$ cat src/rtl/uart_config_sequencer.sv
// uart_config_sequencer
//   Master-side sequencer that pushes a new frame format (data width, stop
//   bits, parity) to the remote UART. It sends one packet per setting and
//   then END_CONFIGURATION. After each packet it waits for ACKN_PKT and
//   resends the packet on a timeout or on a wrong reply byte.
//
// Ports
//   clk_i, rst_i       clock, asynchronous active-high reset
//   start_i, config_i  start request; config_i is {data_width, stop_bits, parity_mode}
//   tx_data_o/tx_req_o/tx_ack_i   packet byte handshake towards the TX path
//   rx_data_i/rx_valid_i          reply bytes from the RX path
//   busy_o, done_o, fail_o        sequence status (done/fail are one-cycle pulses)
//   active_config_o               configuration currently in force on the link
//
// State table
//   IDLE     | waiting for start_i
//   CHECK    | reject a reserved stop-bit setting before anything is sent
//   SEND     | present the current packet until the TX path accepts it
//   WAIT_ACK | wait for ACKN_PKT; a wrong byte or a timeout triggers a resend
//   DONE     | every packet acknowledged; commit the new configuration
//   FAIL     | reserved setting or retries exhausted; keep the old configuration
module uart_config_sequencer #(
  parameter int unsigned TIMEOUT_CYCLES = 5_000_000,
  parameter int unsigned MAX_RETRY      = 3
) (
  input  logic       clk_i,
  input  logic       rst_i,
  input  logic       start_i,
  input  logic [5:0] config_i,
  output logic [7:0] tx_data_o,
  output logic       tx_req_o,
  input  logic       tx_ack_i,
  input  logic [7:0] rx_data_i,
  input  logic       rx_valid_i,
  output logic       busy_o,
  output logic       done_o,
  output logic       fail_o,
  output logic [5:0] active_config_o
);

  typedef struct packed {
    logic [1:0] data_width;
    logic [1:0] stop_bits;
    logic [1:0] parity_mode;
  } uart_config_s;

  typedef enum logic [2:0] {
    IDLE, CHECK, SEND, WAIT_ACK, DONE, FAIL
  } state_e;

  localparam int TIMER_W = $clog2(TIMEOUT_CYCLES + 1);
  localparam int RETRY_W = (MAX_RETRY > 0) ? $clog2(MAX_RETRY + 1) : 1;

  localparam logic [5:0]         STD_CONFIG        = 6'b11_11_01;
  localparam logic [1:0]         SB_RESERVED       = 2'b10;
  localparam logic [1:0]         DATA_WIDTH_ID     = 2'b01;
  localparam logic [1:0]         STOP_BITS_ID      = 2'b10;
  localparam logic [1:0]         PARITY_MODE_ID    = 2'b11;
  localparam logic [7:0]         END_CONFIGURATION = 8'h00;
  localparam logic [7:0]         ACKN_PKT          = 8'hFF;
  localparam logic [1:0]         LAST_STEP         = 2'd3;
  localparam logic [TIMER_W-1:0] TIMER_LAST        = TIMER_W'(TIMEOUT_CYCLES - 1);
  localparam logic [TIMER_W-1:0] TIMER_SAT         = {TIMER_W{1'b1}};
  localparam logic [RETRY_W-1:0] RETRY_LIMIT       = RETRY_W'(MAX_RETRY);

  function automatic logic [7:0] assemble_packet(input logic [1:0] id, input logic [1:0] opt);
    return {4'b0000, opt, id};
  endfunction

  state_e             state_q, state_d;
  uart_config_s       cfg_q, cfg_d;
  logic [1:0]         step_q, step_d;
  logic [RETRY_W-1:0] retry_q, retry_d;
  logic [TIMER_W-1:0] timer_q, timer_d;
  logic [5:0]         active_q, active_d;
  logic [7:0]         packet;

  always_ff @(posedge clk_i or posedge rst_i) begin
    if (rst_i) begin
      state_q  <= IDLE;
      cfg_q    <= STD_CONFIG;
      step_q   <= '0;
      retry_q  <= '0;
      timer_q  <= '0;
      active_q <= STD_CONFIG;
    end else begin
      state_q  <= state_d;
      cfg_q    <= cfg_d;
      step_q   <= step_d;
      retry_q  <= retry_d;
      timer_q  <= timer_d;
      active_q <= active_d;
    end
  end

  always_comb begin
    state_d  = state_q;
    cfg_d    = cfg_q;
    step_d   = step_q;
    retry_d  = retry_q;
    timer_d  = timer_q;
    active_d = active_q;
    case (state_q)
      IDLE: begin
        if (start_i) begin
          cfg_d   = uart_config_s'(config_i);
          step_d  = '0;
          retry_d = '0;
          state_d = CHECK;
        end
      end
      CHECK: begin
        state_d = (cfg_q.stop_bits == SB_RESERVED) ? FAIL : SEND;
      end
      SEND: begin
        if (tx_ack_i) begin
          timer_d = '0;
          state_d = WAIT_ACK;
        end
      end
      WAIT_ACK: begin
        if (timer_q != TIMER_SAT) timer_d = timer_q + 1'b1;
        // A good ack takes priority over a timeout landing in the same cycle.
        if (rx_valid_i && (rx_data_i == ACKN_PKT)) begin
          if (step_q == LAST_STEP) begin
            state_d = DONE;
          end else begin
            step_d  = step_q + 2'd1;
            retry_d = '0;
            state_d = SEND;
          end
        end else if (rx_valid_i || (timer_q == TIMER_LAST)) begin
          if (retry_q < RETRY_LIMIT) begin
            retry_d = retry_q + 1'b1;
            state_d = SEND;
          end else begin
            state_d = FAIL;
          end
        end
      end
      DONE: begin
        active_d = cfg_q;
        state_d  = IDLE;
      end
      FAIL: begin
        state_d = IDLE;
      end
      default: state_d = IDLE;
    endcase
  end

  always_comb begin
    packet = END_CONFIGURATION;
    case (step_q)
      2'd0:    packet = assemble_packet(DATA_WIDTH_ID, cfg_q.data_width);
      2'd1:    packet = assemble_packet(STOP_BITS_ID, cfg_q.stop_bits);
      2'd2:    packet = assemble_packet(PARITY_MODE_ID, cfg_q.parity_mode);
      default: packet = END_CONFIGURATION;
    endcase
  end

  assign tx_req_o        = (state_q == SEND);
  assign tx_data_o       = (state_q == SEND) ? packet : 8'h00;
  assign busy_o          = (state_q != IDLE);
  assign done_o          = (state_q == DONE);
  assign fail_o          = (state_q == FAIL);
  assign active_config_o = active_q;

endmodule

$ cat config.mk
export PLATFORM = ihp-sg13g2
export DESIGN_NAME = uart_config_sequencer
export DESIGN_NICKNAME = d
export VERILOG_FILES = /design/src/rtl/uart_config_sequencer.sv
export SDC_FILE = /design/constraint.sdc
export NUM_CORES = 1
export LEC_CHECK = 0
export BUFFER_PORTS_ARGS = -buffer_cell sg13g2_buf_2
export CAP_MARGIN = 20
export CORE_MARGIN = 18
export CORE_UTILIZATION = 44
export CTS_BUF_LIST = sg13g2_buf_16
export CTS_CLUSTER_SIZE = 7
export DETAILED_ROUTE_END_ITERATION = 10
export PLACE_DENSITY = 0.67
export SYNTH_ARGS = -nofsm -noshare
export SYNTH_HDL_FRONTEND = slang
export SYNTH_SLANG_ARGS = --single-unit
$ cat constraint.sdc
create_clock -name clk_i -period 1.4 [get_ports clk_i]
set_input_delay 0.35 -clock clk_i [delete_from_list [all_inputs] [get_ports clk_i]]
set_output_delay 0.35 -clock clk_i [all_outputs]
set_load 0.02 [all_outputs]
$ cat ihp-sg13g2_excerpts/config.mk
# From ihp-sg13g2/config.mk (excerpt)
# A value set with ?= is a default, which the design's own settings replace.
export DONT_USE_CELLS += \
sg13g2_lgcp_1 \
sg13g2_sighold \
sg13g2_slgcp_1 \
sg13g2_dfrbp_2
export MIN_ROUTING_LAYER    ?= Metal2
export MAX_ROUTING_LAYER    ?= Metal5
$ cat ihp-sg13g2_excerpts/tech.lef
# From ihp-sg13g2/lef/sg13g2_tech.lef (excerpt)
LAYER Metal1
  TYPE ROUTING ;
  DIRECTION HORIZONTAL ;
  PITCH 0.42 ;
  WIDTH 0.16 ;
END Metal1
LAYER Metal2
  TYPE ROUTING ;
  DIRECTION VERTICAL ;
  PITCH 0.48 ;
  WIDTH 0.20 ;
END Metal2
LAYER Metal3
  TYPE ROUTING ;
  DIRECTION HORIZONTAL ;
  PITCH 0.42 ;
  WIDTH 0.20 ;
END Metal3
LAYER Metal4
  TYPE ROUTING ;
  DIRECTION VERTICAL ;
  PITCH 0.48 ;
  WIDTH 0.20 ;
END Metal4
LAYER Metal5
  TYPE ROUTING ;
  DIRECTION HORIZONTAL ;
  PITCH 0.42 ;
  WIDTH 0.20 ;
END Metal5
# From ihp-sg13g2/lef/sg13g2_stdcell.lef (excerpt)
SITE CoreSite
  CLASS CORE ;
  SIZE 0.48 BY 3.78 ;
END CoreSite
$ cat ihp-sg13g2_excerpts/setRC.tcl
# From ihp-sg13g2/setRC.tcl (excerpt)
# kohm/um and pF/um, for estimates until the routed wires are extracted.
set_layer_rc -layer Metal2 -resistance 2.53519E-03 -capacitance 1.69121E-04
set_layer_rc -layer Metal3 -resistance 1.54329E-03 -capacitance 1.82832E-04
set_layer_rc -layer Metal4 -resistance 6.31424E-04 -capacitance 1.66454E-04
set_layer_rc -layer Metal5 -resistance 6.84051E-04 -capacitance 8.57431E-05
set_wire_rc -signal -resistance 2.07259E-03 -capacitance 1.73072E-04
set_wire_rc -clock -resistance 2.48603E-03 -capacitance 1.44812E-04
$ cat ihp-sg13g2_excerpts/cells.lib
/* Excerpt of the cell library that the flow read, with its values unchanged. Cells: for some kinds
   of gate, the type with the most total area after synthesis of the first run. Some cells of the
   worst setup path after layout of the first run are included. Delay tables are given for some arcs
   of that path. Other cells, attributes and tables are omitted. */
/* ihp-sg13g2/lib/sg13g2_stdcell_typ_1p20V_25C.lib */
library (sg13g2_stdcell_typ_1p20V_25C) {
  delay_model : table_lookup;
  capacitive_load_unit (1,pf);
  leakage_power_unit : "1pW";
  time_unit : "1ns";
  voltage_unit : "1V";
  input_threshold_pct_fall : 50;
  input_threshold_pct_rise : 50;
  nom_temperature : 25;
  nom_voltage : 1.2;
  output_threshold_pct_fall : 50;
  output_threshold_pct_rise : 50;
  slew_lower_threshold_pct_fall : 20;
  slew_lower_threshold_pct_rise : 20;
  slew_upper_threshold_pct_fall : 80;
  slew_upper_threshold_pct_rise : 80;
  operating_conditions (sg13g2_stdcell_typ_1p20V_25C) {
    process : 1;
    temperature : 25;
    voltage : 1.2;
  }
  lu_table_template (TIMING_DELAY_7x7ds1) {
    variable_1 : input_net_transition;
    variable_2 : total_output_net_capacitance;
  }
  cell (sg13g2_a21oi_1) {
    area : 9.072;
    cell_leakage_power : 114.477;
    pin (Y) {
      direction : "output";
      function : "!((A1*A2)+B1)";
    }
    pin (A1) {
      direction : "input";
      capacitance : 0.00301392;
      rise_capacitance : 0.00298592;
      fall_capacitance : 0.00304192;
    }
    pin (A2) {
      direction : "input";
      capacitance : 0.00304949;
      rise_capacitance : 0.00309582;
      fall_capacitance : 0.00300316;
    }
    pin (B1) {
      direction : "input";
      capacitance : 0.00287829;
      rise_capacitance : 0.0029488;
      fall_capacitance : 0.00280779;
    }
  }
  cell (sg13g2_buf_2) {
    area : 9.072;
    pin (X) {
      direction : "output";
      function : "A";
      timing () {
        related_pin : "A";
        timing_sense : positive_unate;
        timing_type : combinational;
        cell_rise (TIMING_DELAY_7x7ds1) {
          index_1 ("0.0186, 0.0966, 0.174, 0.3294, 0.6408, 1.263, 2.5074");
          index_2 ("0.001, 0.0468, 0.078, 0.1296, 0.216, 0.36, 0.6");
          values ( \
            "0.0560683, 0.126202, 0.169967, 0.241918, 0.362315, 0.562233, 0.895548", \
            "0.0935084, 0.164723, 0.20844, 0.280341, 0.400506, 0.601202, 0.934418", \
            "0.117733, 0.190429, 0.234213, 0.306203, 0.42641, 0.626761, 0.960431", \
            "0.152792, 0.229717, 0.272788, 0.344359, 0.46425, 0.664215, 0.997503", \
            "0.200937, 0.287749, 0.330368, 0.401223, 0.520785, 0.719891, 1.05289", \
            "0.26609, 0.368462, 0.411913, 0.48229, 0.601108, 0.800279, 1.13212", \
            "0.354724, 0.48041, 0.528316, 0.600564, 0.719995, 0.917843, 1.24889" \
          );
        }
      }
    }
    pin (A) {
      direction : "input";
      capacitance : 0.00261926;
      rise_capacitance : 0.002663;
      fall_capacitance : 0.00257552;
    }
  }
  cell (sg13g2_dfrbpq_1) {
    area : 48.9888;
    cell_leakage_power : 510.516;
    pin (Q) {
      direction : "output";
      function : "IQ";
      timing () {
        related_pin : "CLK";
        timing_sense : non_unate;
        timing_type : rising_edge;
        cell_rise (TIMING_DELAY_7x7ds1) {
          index_1 ("0.0186, 0.0966, 0.174, 0.3294, 0.6408, 1.263, 2.5074");
          index_2 ("0.001, 0.0234, 0.039, 0.0648, 0.108, 0.18, 0.3");
          values ( \
            "0.156312, 0.221556, 0.264872, 0.336742, 0.456284, 0.655461, 0.98727", \
            "0.193883, 0.259702, 0.303134, 0.374646, 0.494267, 0.693571, 1.02603", \
            "0.219552, 0.28525, 0.328671, 0.400172, 0.519756, 0.718981, 1.05283", \
            "0.258003, 0.323679, 0.367198, 0.438686, 0.558207, 0.75734, 1.0894", \
            "0.313349, 0.378983, 0.422406, 0.494019, 0.613563, 0.812697, 1.14462", \
            "0.389671, 0.455303, 0.498808, 0.570266, 0.689911, 0.889149, 1.22102", \
            "0.492522, 0.55849, 0.601935, 0.673454, 0.793027, 0.992345, 1.32417" \
          );
        }
      }
    }
    pin (CLK) {
      direction : "input";
      capacitance : 0.00276968;
      rise_capacitance : 0.00296935;
      fall_capacitance : 0.00253673;
    }
    pin (D) {
      direction : "input";
      capacitance : 0.00141962;
      rise_capacitance : 0.00140953;
      fall_capacitance : 0.00142972;
    }
    pin (RESET_B) {
      direction : "input";
      capacitance : 0.00508666;
      rise_capacitance : 0.00509659;
      fall_capacitance : 0.00507838;
    }
    ff (IQ,IQN) {
      clear : "RESET_B'";
      clocked_on : "CLK";
      next_state : "D";
    }
  }
  cell (sg13g2_o21ai_1) {
    area : 9.072;
    cell_leakage_power : 126.64;
    pin (Y) {
      direction : "output";
      function : "!((A1+A2)*B1)";
    }
    pin (A1) {
      direction : "input";
      capacitance : 0.00337155;
      rise_capacitance : 0.00346418;
      fall_capacitance : 0.00327892;
    }
    pin (A2) {
      direction : "input";
      capacitance : 0.0033406;
      rise_capacitance : 0.00352754;
      fall_capacitance : 0.00315366;
    }
    pin (B1) {
      direction : "input";
      capacitance : 0.00320963;
      rise_capacitance : 0.00329962;
      fall_capacitance : 0.00311964;
    }
  }
  cell (sg13g2_or2_1) {
    area : 9.072;
    pin (X) {
      direction : "output";
      function : "(A+B)";
      timing () {
        related_pin : "B";
        timing_sense : positive_unate;
        timing_type : combinational;
        cell_fall (TIMING_DELAY_7x7ds1) {
          index_1 ("0.0186, 0.0966, 0.174, 0.3294, 0.6408, 1.263, 2.5074");
          index_2 ("0.001, 0.0234, 0.039, 0.0648, 0.108, 0.18, 0.3");
          values ( \
            "0.0860163, 0.150795, 0.186651, 0.244755, 0.340859, 0.500857, 0.767174", \
            "0.117977, 0.183621, 0.219802, 0.277703, 0.373874, 0.533891, 0.800031", \
            "0.140645, 0.207804, 0.244218, 0.302437, 0.398807, 0.558768, 0.825166", \
            "0.173712, 0.24389, 0.280525, 0.338969, 0.435678, 0.595908, 0.862273", \
            "0.219241, 0.296161, 0.333912, 0.39195, 0.488291, 0.648049, 0.914875", \
            "0.278542, 0.368128, 0.406942, 0.465618, 0.561354, 0.720658, 0.987016", \
            "0.355177, 0.464747, 0.507278, 0.568846, 0.667107, 0.827075, 1.09223" \
          );
        }
      }
    }
    pin (A) {
      direction : "input";
      capacitance : 0.00246875;
      rise_capacitance : 0.0024593;
      fall_capacitance : 0.00247819;
    }
    pin (B) {
      direction : "input";
      capacitance : 0.00229712;
      rise_capacitance : 0.00234896;
      fall_capacitance : 0.00224527;
    }
  }
}
---- The excerpt's cells in the synthesized netlist of the first run ----
cells by type
  cell                           number  area of all instances (µm²)
  dfrbpq_1                       42      2,057.5
  a21oi_1                        32      290.3
  o21ai_1                        30      272.2
  or2_1                          5       45.4
  types not in the excerpt (24)  193     1,703.4
  total                          302     4,368.7

---- Slew, load and delay along the final worst setup path of the first run ----
With extracted wires. A load is pins plus wire; the timer also models wire resistance, so a delay can differ from the table's value at that load.
start of the path
  kind .................................... register to output
  launch clock arrival .................... 0.1604 ns
arc by arc
  cell      timing arc  edge in and out  input wire delay (ns)  input transition (ns)  load capacitance (pF)  cell delay (ns)
  dfrbpq_1  CLK -> Q    rise -> rise     0.0000                 0.0216                 0.0389                 0.2657
  mux2_1    S -> X      rise -> fall     0.0005                 0.1626                 0.0038                 0.1983
  or2_1     B -> X      fall -> fall     0.0000                 0.0376                 0.0044                 0.1038
  a21oi_1   A2 -> Y     fall -> rise     0.0000                 0.0328                 0.0046                 0.0814
  buf_2     A -> X      rise -> rise     0.0000                 0.0759                 0.0232                 0.1179
at the end point
  data arrival time ....................... 0.9282 ns
  required time ........................... 1.0500 ns
  slack ................................... 0.1218 ns

==> results of run 1 <==
-- through the flow --
step	setup slack [ns]	hold WS (ns)	cells	area (sq um)	power [mW]
floorplan	0.0208	0.273	305	4390	3.26
global placement	0.0990	0.291	356	4870	3.75
detailed placement	0.0709	0.294	356	4870	3.80
CTS	0.0109	0.302	371	5310	5.15
global route	0.0516	0.311	371	5320	5.41
finish	0.122	0.297	371	5320	5.13
-- report_power, final --
group	switching (mW)	internal, mW
logic	0.906	0.586
registers	0.175	2.13
clock network	0.387	0.945
total	1.47	3.66
-- cells in the final DEF (no fill, tap or decap), types with 12 or more instances in the layout --
master / netlist / layout
inv_1: 35 / 41
buf_2: 0 / 37
nor2_1: 24 / 24
a21oi_1: 32 / 32
o21ai_1: 30 / 30
buf_1: 15 / 26
nand2_1: 34 / 33
dfrbpq_1: 42 / 42
nand3_1: 12 / 12
-- sequential cells by signal, indices dropped and copies added, names as in the netlist --
register and count:
step_q 2, timer_q 23, retry_q 2, cfg_q 6, active_config_o 6, state_q 3
-- layout make-up --
| cell class | count | share of cell area [%] |
|---|---|---|
| clock buffers | 9 | 7.68 |
| clock inverters | 6 | 0.614 |
| inverters | 35 | 3.58 |
| multi-input cells | 208 | 37.6 |
| flip-flops and latches | 42 | 38.7 |
| tie cells | 4 | 0.546 |
| repair buffers | 67 | 11.3 |
-- worst paths after layout --
path	startpoint	to	slack, ns	depth (start not counted)
worst max-delay path	step_q[1]	tx_data_o[2]	0.12	4
worst min-delay path	active_config_o[4]	active_config_o[4]	0.30	2
worst max register to register	timer_q[3]	timer_q[20]	0.13	6
worst min register to register	active_config_o[4]	active_config_o[4]	0.30	2
max in group asynchronous	rst_i	state_q[0]	0.50	4
min in group asynchronous	rst_i	timer_q[0]	0.56	2
-- metal layers --
layer   vias up  track usage (%)
Metal5        -                0
Metal4        0                0
Metal3       43             10.0
Metal2      969             16.7
Metal1     1196                -
-- logic make-up (layout without fill, tap and decap cells) --
| logic type | count (synthesis) | count (layout) |
|---|---|---|
| XOR/XNOR | 2 | 2 |
| AO/OA/AOI/OAI | 74 | 74 |
| other | 1 | 4 |
| multiplexers | 9 | 9 |
| AND/OR/NAND/NOR | 123 | 123 |
| flip-flops | 42 | 42 |
| buffers and inverters | 51 | 117 |
-- tightest hold or removal path, delay by kind of cell (launching register included) --
kind	cells	cell delay, ns
flip-flops	1	0.16
buffers and inverters	1	0.04
AO/OA/AOI/OAI	1	0.06
-- what timing repair did --
item	4_1_cts	5_1_grt
endpoints found under the setup margin	3	8
resized for setup	1	1
hold buffers	0	0
==> flow_summary.toml, run 1 <==
[status]
status = "finished clean"

[clock_network]
clkTransAtPathRegs_ns = 0.02
cts.sinks = 42
root_buffer = "buf_16"
cts_tree = "built"
cts_setup_buffers = 0
cts_buffers = 9
clockBufferDepth = 2
clk_latency_ns = 0.16
h-tree-depth = 3

[timing]
fmax_mhz = 782
worstMarginPinSlew_ns = 0.268
fin_crit_ns = 1.28
hold_viol_final = 0
clock-skew-final_ns = 0.00367
rsz0062_at_grt = "no"
slew_headroom_pct = 89.3
finalSetupTns_ns = 0
finalCritPeriodShare_pct = 91.3
drv_slew = 0
drv_fanout = 0
setup_viol = 0

[power]
power_leakage_nw = 305
p_per_area_nw_per_um2 = 965
ir_drop_uv = 8700

[place]
gp_congestion = 0.459
dpl.hpwl_um = 6460
port_buffers = 32

[detailed_routing]
top_layer = "Metal4"
route.metal3.wl_um = 3560
vias = 2208
routedWlPerCell_um = 22.1
first_pass_iters = 4
dr.first_iter.drc_count = 116
via_per_inst = 5.95
ant_nets = 0
wl_um = 8190
routed-wl-metal4_um = 170
route.detailed.drc = 0
drt-metal2-wl_um = 4470

[cells_and_area]
multi_input_area_sq_um = 2000
final_core_util_pct = 54.4
fill_cells = 556
antenna_cells = 0
nNetsFinal = 386
ff_latch_area_sq_um = 2060
drive_gt1_share_pct = 14.6
area_growth_syn_to_layout_pct = 21.7

[setup_path]
start_kind = "register"
critPathSlowestCell = "dfrbpq_1"
cp_slowest_stage_delay_ns = 0.27
required_ns = 1.05
endpoint_kind = "output pin"
worstPathArrival_ns = 0.93
critical_path.top_delay_family = "flip-flops"
cp_cell_sequence = "mux2_1 > or2_1 > a21oi_1 > buf_2"
worst-path-buf-inv = 1
critPathMaxFanout = 8
crit_type = "register to output pin"

[synth]
yosysMostFrequentCell = "dfrbpq_1"
synth_area_leaders = "dfrbpq_1 47%, a21oi_1 6.6%, o21ai_1 6.2%"
yosys.area.top_type = "dfrbpq_1"
synth_mux_area_share_pct = 3.74
ys_warn_count = 1
synthSimpleGateAreaFrac_pct = 25.0
synthDistinctLibCells = 28
avgSynthCellArea_sq_um = 14.5
synth_area_sq_um = 4370
synth_compound_area_share_pct = 16.1
synth-main-ff-cell = "dfrbpq_1"
synth_comb_area_leader = "simple AND/OR/NAND/NOR gates"
synth-xor-area-share_pct = 0.665
ys_seq_area_share_pct = 47.1
synth.top_cell.area_share_pct = 47.1
ys_ff_latch = 42
synth_commonest_cells = "42 x dfrbpq_1, 35 x inv_1, 34 x nand2_1, 32 x a21oi_1, 30 x o21ai_1"
synth_cells = 302

[floorplan]
coreArea_sq_um = 9770
n_tap_cell = 0
ios = 37
die_h_um = 136
rows = 26
dieArea_sq_um = 18400
die_w_um = 136
start_util_pct = 44.7

[flow_run]
maxCapViolCount = 0

[global_routing]
overflow = 0
grt_max_degree = 9
grt_pass1_vias = 2246
antenna_found_initial = 0
grt_use_total_pct = 6.49
grt_pass1_wl_um = 13500

[min_path]
hold_class = "register to register"
Power figures use the tool's default switching activity.
==> run 2: changes to the inputs <==
--- a/config.mk
+++ b/config.mk
@@ -5,14 +5,14 @@
 export SDC_FILE = /design/constraint.sdc
 export NUM_CORES = 1
 export LEC_CHECK = 0
+export ABC_AREA = 1
 export BUFFER_PORTS_ARGS = -buffer_cell sg13g2_buf_2
-export CAP_MARGIN = 20
+export CAP_MARGIN = 5
 export CORE_MARGIN = 18
 export CORE_UTILIZATION = 44
 export CTS_BUF_LIST = sg13g2_buf_16
-export CTS_CLUSTER_SIZE = 7
 export DETAILED_ROUTE_END_ITERATION = 10
-export PLACE_DENSITY = 0.67
+export PLACE_DENSITY = 0.68
 export SYNTH_ARGS = -nofsm -noshare
 export SYNTH_HDL_FRONTEND = slang
 export SYNTH_SLANG_ARGS = --single-unit
==> flow_summary.toml, run 2 <==
[detailed_routing]
routed-wl-metal4_um = 214
route.metal3.wl_um = 3180
wl_um = 7870
dr.first_iter.drc_count = 135
via_per_inst = 5.48
routedWlPerCell_um = 19.8
vias = 2183
ant_nets = 0
first_pass_iters = 4
drt-metal2-wl_um = 4480
route.detailed.drc = 0

[synth]
ys_seq_area_share_pct = 49.1
avgSynthCellArea_sq_um = 14.0
synth_area_sq_um = 4190
synth-main-ff-cell = "dfrbpq_1"
ys_warn_count = 1
synth_area_leaders = "dfrbpq_1 49%, nand2_1 9.5%, nand3_1 9.1%"
yosysMostFrequentCell = "nand2_1"
synth_cells = 299
ys_ff_latch = 42
yosys.area.top_type = "dfrbpq_1"
synthDistinctLibCells = 23
synth_commonest_cells = "55 x nand2_1, 46 x inv_1, 42 x dfrbpq_1, 42 x nand3_1, 23 x nor2_1"
synth.top_cell.area_share_pct = 49.1

[floorplan]
dieArea_sq_um = 17800
ios = 37
rows = 25
start_util_pct = 45.7
die_w_um = 134
coreArea_sq_um = 9160
n_tap_cell = 0
die_h_um = 134

[cells_and_area]
nNetsFinal = 413
final_core_util_pct = 58.4
area_growth_syn_to_layout_pct = 27.7
final_cell_mix = "53 x nand2_1, 50 x inv_1, 48 x buf_1"
largest_reg_flops = 23
top_register = "timer_q"
drive_gt1_share_pct = 17.8
antenna_cells = 0
stdcell_area_sq_um = 5350
layout_commonest_cell = "nand2_1"

[setup_path]
worst-path-buf-inv = 2
worstPathArrival_ns = 1.77
critical_path.top_delay_family = "simple AND/OR/NAND/NOR gates"
crit_type = "register to register"
ff2ff_setup_slack_ns = -0.33
cp_slowest_stage_delay_ns = 0.18
crit_top_cell = "nor3_2"
path_depth = 14
rr_worst_depth = 14
reg2reg_from = "timer_q[1]"
cp_cell_sequence = "nand2_2 > nor3_2 > nand4_1 > nor3_2 > nand4_1 > nor3_2 > nand4_1 > nor3_2 > nand3_1 > nand2_2 > buf_2 > buf_8 > nand3_1 > nand2_1"
start_kind = "register"
rr_endpoint = "timer_q[2]"
endpoint = "timer_q[2]"
critPathSlowestCell = "dfrbpq_2"
required_ns = 1.44
critPathMaxFanout = 5
setup.worst_path.start = "timer_q[1]"
endpoint_kind = "register"

[timing]
slew_headroom_pct = 90.1
layout_setup_ws_ns = -0.333
fmax_mhz = 577
drv_fanout = 0
drv_slew = 0
worstMarginPinSlew_ns = 0.249
finalCritPeriodShare_pct = 124
setup_viol = 23
clock-skew-final_ns = 0.00391
rsz0062_at_grt = "yes"
fin_crit_ns = 1.73
hold_viol_final = 0

[global_routing]
grt_pass1_wl_um = 13100
grt_max_degree = 9
antenna_found_initial = 0
overflow = 0
grt_use_total_pct = 6.54
grt_pass1_vias = 2191

[power]
swShare_pct = 28.7
ir_drop_uv = 17800
p_sw_mw = 1.60
pwr-share-seq_pct = 46.7
p_per_area_nw_per_um2 = 1040
power_leakage_nw = 269
p_clk_share_pct = 24.1
p_int_mw = 3.97
combPwrFrac_pct = 29.3

[clock_network]
cts_buffers = 9
clkTransAtPathRegs_ns = 0.02
cts.sinks = 42
h-tree-depth = 3
clockBufferDepth = 2
clk_latency_ns = 0.16
root_buffer = "buf_16"
cts_tree = "built"

[place]
place_area_sq_um = 4750
dpl.hpwl_um = 6030
dp_slack_ns = -0.259
port_buffers = 32
gp_congestion = 0.450

[flow_run]
maxCapViolCount = 0

[status]
failed_checks = "negative setup slack"
status = "finished with violations"

[min_path]
worstHoldStart = "timer_q[14]"
hold_class = "register to register"
[run 2: cell types whose count changed after synthesis, sizes merged, moves of 4 or more]
| cell | delta |
|---|---|
| and2 | -8 |
| nor3 | +7 |
| inv | +11 |
| nand3 | +30 |
| or2 | -5 |
| and4 | -5 |
| mux2 | -8 |
| nor4 | -4 |
| nand2 | +23 |
| o21ai | -17 |
| a22oi | -7 |
| buf | -4 |
| a21oi | -13 |
| nand2b | +4 |
[run 2: through the flow]
| stage | hold WS, ns | std cells | power, mW | setup TNS, ns |
|---|---|---|---|---|
| 6_report | 0.297 | 398 | 5.56 | -6.78 |
| 5_1_grt | 0.303 | 398 | 5.88 | -10.48 |
| 4_1_cts | 0.298 | 394 | 5.52 | -5.41 |
| 3_5_place_dp | 0.291 | 369 | 4.15 | -5.51 |
| 3_3_place_gp | 0.283 | 369 | 4.12 | -4.51 |
| 2_1_floorplan | 0.269 | 302 | 3.64 | -9.02 |
[run 2: how the worst min path moves through the flow]
| stage | endpoint | slack (ns) | cells past startpoint |
|---|---|---|---|
| finish | timer_q[14] | 0.30 | 2 |
| global route | timer_q[14] | 0.30 | 2 |
| CTS | timer_q[14] | 0.30 | 2 |
| detailed placement | timer_q[14] | 0.29 | 2 |
| global placement | timer_q[14] | 0.28 | 2 |
| floorplan | timer_q[14] | 0.27 | 2 |
[run 2: cells by family after synthesis]
logic type	count (synthesis)	share of synthesized area, %
flops	42	49.1
compound gates	36	8.01
buf+inv	58	9.19
other cells	1	0.173
mux	1	0.433
simple gates	161	33.1
[run 2: area by class of cell]
class	count	area [sq um]
Tie cell	4	29.0
Clock buffer	9	408
Fill cell	512	3810
Multi-Input combinational cell	198	1770
Clock inverter	6	32.7
Sequential cell	42	2060
Timing Repair Buffer	93	797
Inverter	46	254
[run 2: power by group through the flow]
stage	clock (mW)	combinational (mW)	sequential, mW
final	1.34	1.63	2.60
after global routing	1.41	1.83	2.64
after detailed placement	0	1.54	2.60
after floorplan	0	1.09	2.55
after global placement	0	1.52	2.60
after CTS	1.36	1.57	2.59
[run 2: worst reg2reg max path: cells and delay by family, from the launching register on]
kind          cells  stage delay (ns)
simple gates     12             1.25
flops             1             0.18
buf+inv           2             0.17
[run 2: timing repair]
item,in CTS,in global routing
pin swaps,0,7
hold buffers,0,0
resized for setup,1,10
setup endpoints to repair,23,24
setup buffers,11,6
[run 2: per-layer routing]
layer / vias to the layer above / global-route usage [%] / part of all wire (%)
Metal1: 1202 / - / -
Metal2: 936 / 17.8 / 57
Metal3: 45 / 9.36 / 40
Metal5: - / 0 / 0
Metal4: 0 / 0.0265 / 2.7
==> run 3: changes to the inputs <==
==> constraint.sdc (replaced) <==
create_clock -name clk_i -period 1.4 [get_ports clk_i]
set_input_delay 0.21 -clock clk_i [delete_from_list [all_inputs] [get_ports clk_i]]
set_output_delay 0.21 -clock clk_i [all_outputs]
set_load 0.02 [all_outputs]
==> flow_summary.toml, run 3 (same netlist as run 2, synthesis figures left out) <==
[timing]
clock-skew-final_ns = 0.00526
finalSetupTns_ns = -7.56
fin_crit_ns = 1.76
finalCritPeriodShare_pct = 126
slew_headroom_pct = 85.0
worstMarginPinSlew_ns = 0.377
layout_setup_ws_ns = -0.358
holdWs_ns = 0.177
rsz0062_at_grt = "yes"
drv_slew = 0
fmax_mhz = 569
hold_viol_final = 0
setup_viol = 23
drv_fanout = 0

[detailed_routing]
ant_nets = 0
route.metal3.wl_um = 3400
routed-wl-metal4_um = 296
wl_um = 8440
dr.first_iter.drc_count = 171
vias = 2228
routedWlPerCell_um = 21.3
via_per_inst = 5.61
drt-metal2-wl_um = 4740
route.detailed.drc = 0
first_pass_iters = 4

[global_routing]
grt_pass1_wl_um = 13300
overflow = 0
grt_pass1_vias = 2205
grt_max_degree = 9
antenna_found_initial = 0
grt_use_total_pct = 6.66

[cells_and_area]
multi_input_area_sq_um = 1760
largest_reg_flops = 23
ff_latch_area_sq_um = 2060
top_register = "timer_q"
final_cell_mix = "52 x nand2_1, 51 x inv_1, 47 x buf_1"
antenna_cells = 0
nNetsFinal = 411
layout_commonest_cell = "nand2_1"
stdcell_count = 397
drive_gt1_share_pct = 17.6
fill_cells = 527
area_growth_syn_to_layout_pct = 26.9

[setup_path]
crit_type = "register to register"
critPathSlowestCell = "dfrbpq_2"
start_kind = "register"
required_ns = 1.45
crit_top_cell = "nor3_2"
cp_slowest_stage_delay_ns = 0.18
cp_cell_sequence = "nand2_2 > nor3_2 > nand4_1 > nor3_2 > nand4_1 > nor3_2 > nand4_1 > nor3_2 > nand3_1 > nand2_2 > buf_2 > nand3_1 > nand2_1"
endpoint_kind = "register"
critPathMaxFanout = 6
worstPathArrival_ns = 1.80

[power]
p_per_area_nw_per_um2 = 1050
power_leakage_nw = 267
fin_total_pwr_mw = 5.59
ir_drop_uv = 7660

[clock_network]
h-tree-depth = 3
clockBufferDepth = 2
cts.sinks = 42
cts_buffers = 9
hold_buffers = 0
clkTransAtPathRegs_ns = 0.02
root_buffer = "buf_16"
cts_tree = "built"
clk_latency_ns = 0.16

[min_path]
hold_class = "input port to register"

[floorplan]
die_w_um = 134
start_util_pct = 45.7
dieArea_sq_um = 17800
n_tap_cell = 0
die_h_um = 134
ios = 37
coreArea_sq_um = 9160
rows = 25

[place]
port_buffers = 32
dp_slack_ns = -0.269
gp_congestion = 0.447
dpl.hpwl_um = 6130
dp.cells = 368

[flow_run]
maxCapViolCount = 0

[status]
status = "finished with violations"
failed_checks = "negative setup slack"
## run 3: metal layers
metal	share of wire, %	global-route usage [%]
Metal4	3.5	0
Metal5	0	0
Metal2	56	18.4
Metal3	40	9.36
## run 3: repair_timing
action	in CTS	in global routing
setup endpoints to repair	23	26
setup buffers	11	5
pin swaps	1	9
resized for setup	3	8
## run 3: cell type report
class | instances | area share, %
multi-input cells | 198 | 33.2
flip-flops and latches | 42 | 38.8
tie cells | 4 | 0.546
clock buffers | 9 | 7.68
inverters | 46 | 4.78
repair buffers | 91 | 14.3
clock inverters | 7 | 0.717
## run 3: where the power goes
group	switching [mW]	internal, mW
logic	0.972	0.661
clock network	0.405	0.948
registers	0.253	2.35
## run 3: critical path: cells and delay by family, from the launching register on
family / cells / cell delay, ns
simple gates: 12 / 1.32
buf+inv: 1 / 0.13
flops: 1 / 0.18
## run 3: worst paths after layout
kind / slack, ns / endpoint / depth (start not counted) / startpoint
worst max register to register: -0.36 / timer_q[5] / 13 / timer_q[1]
worst min-delay path: 0.18 / cfg_q[0] / 2 / config_i[0]
max in group asynchronous: 0.68 / retry_q[1] / 4 / rst_i
min in group asynchronous: 0.34 / timer_q[0] / 2 / rst_i
worst max-delay path: -0.36 / timer_q[5] / 13 / timer_q[1]
worst min register to register: 0.30 / active_config_o[5] / 2 / active_config_o[5]
## run 3: through the flow
step	utilization, %	instance area (sq um)
after global routing	58.0	5320
final	58.0	5320
after floorplan	-	4210
after detailed placement	51.6	4730
after global placement	51.6	4730
after CTS	57.3	5250
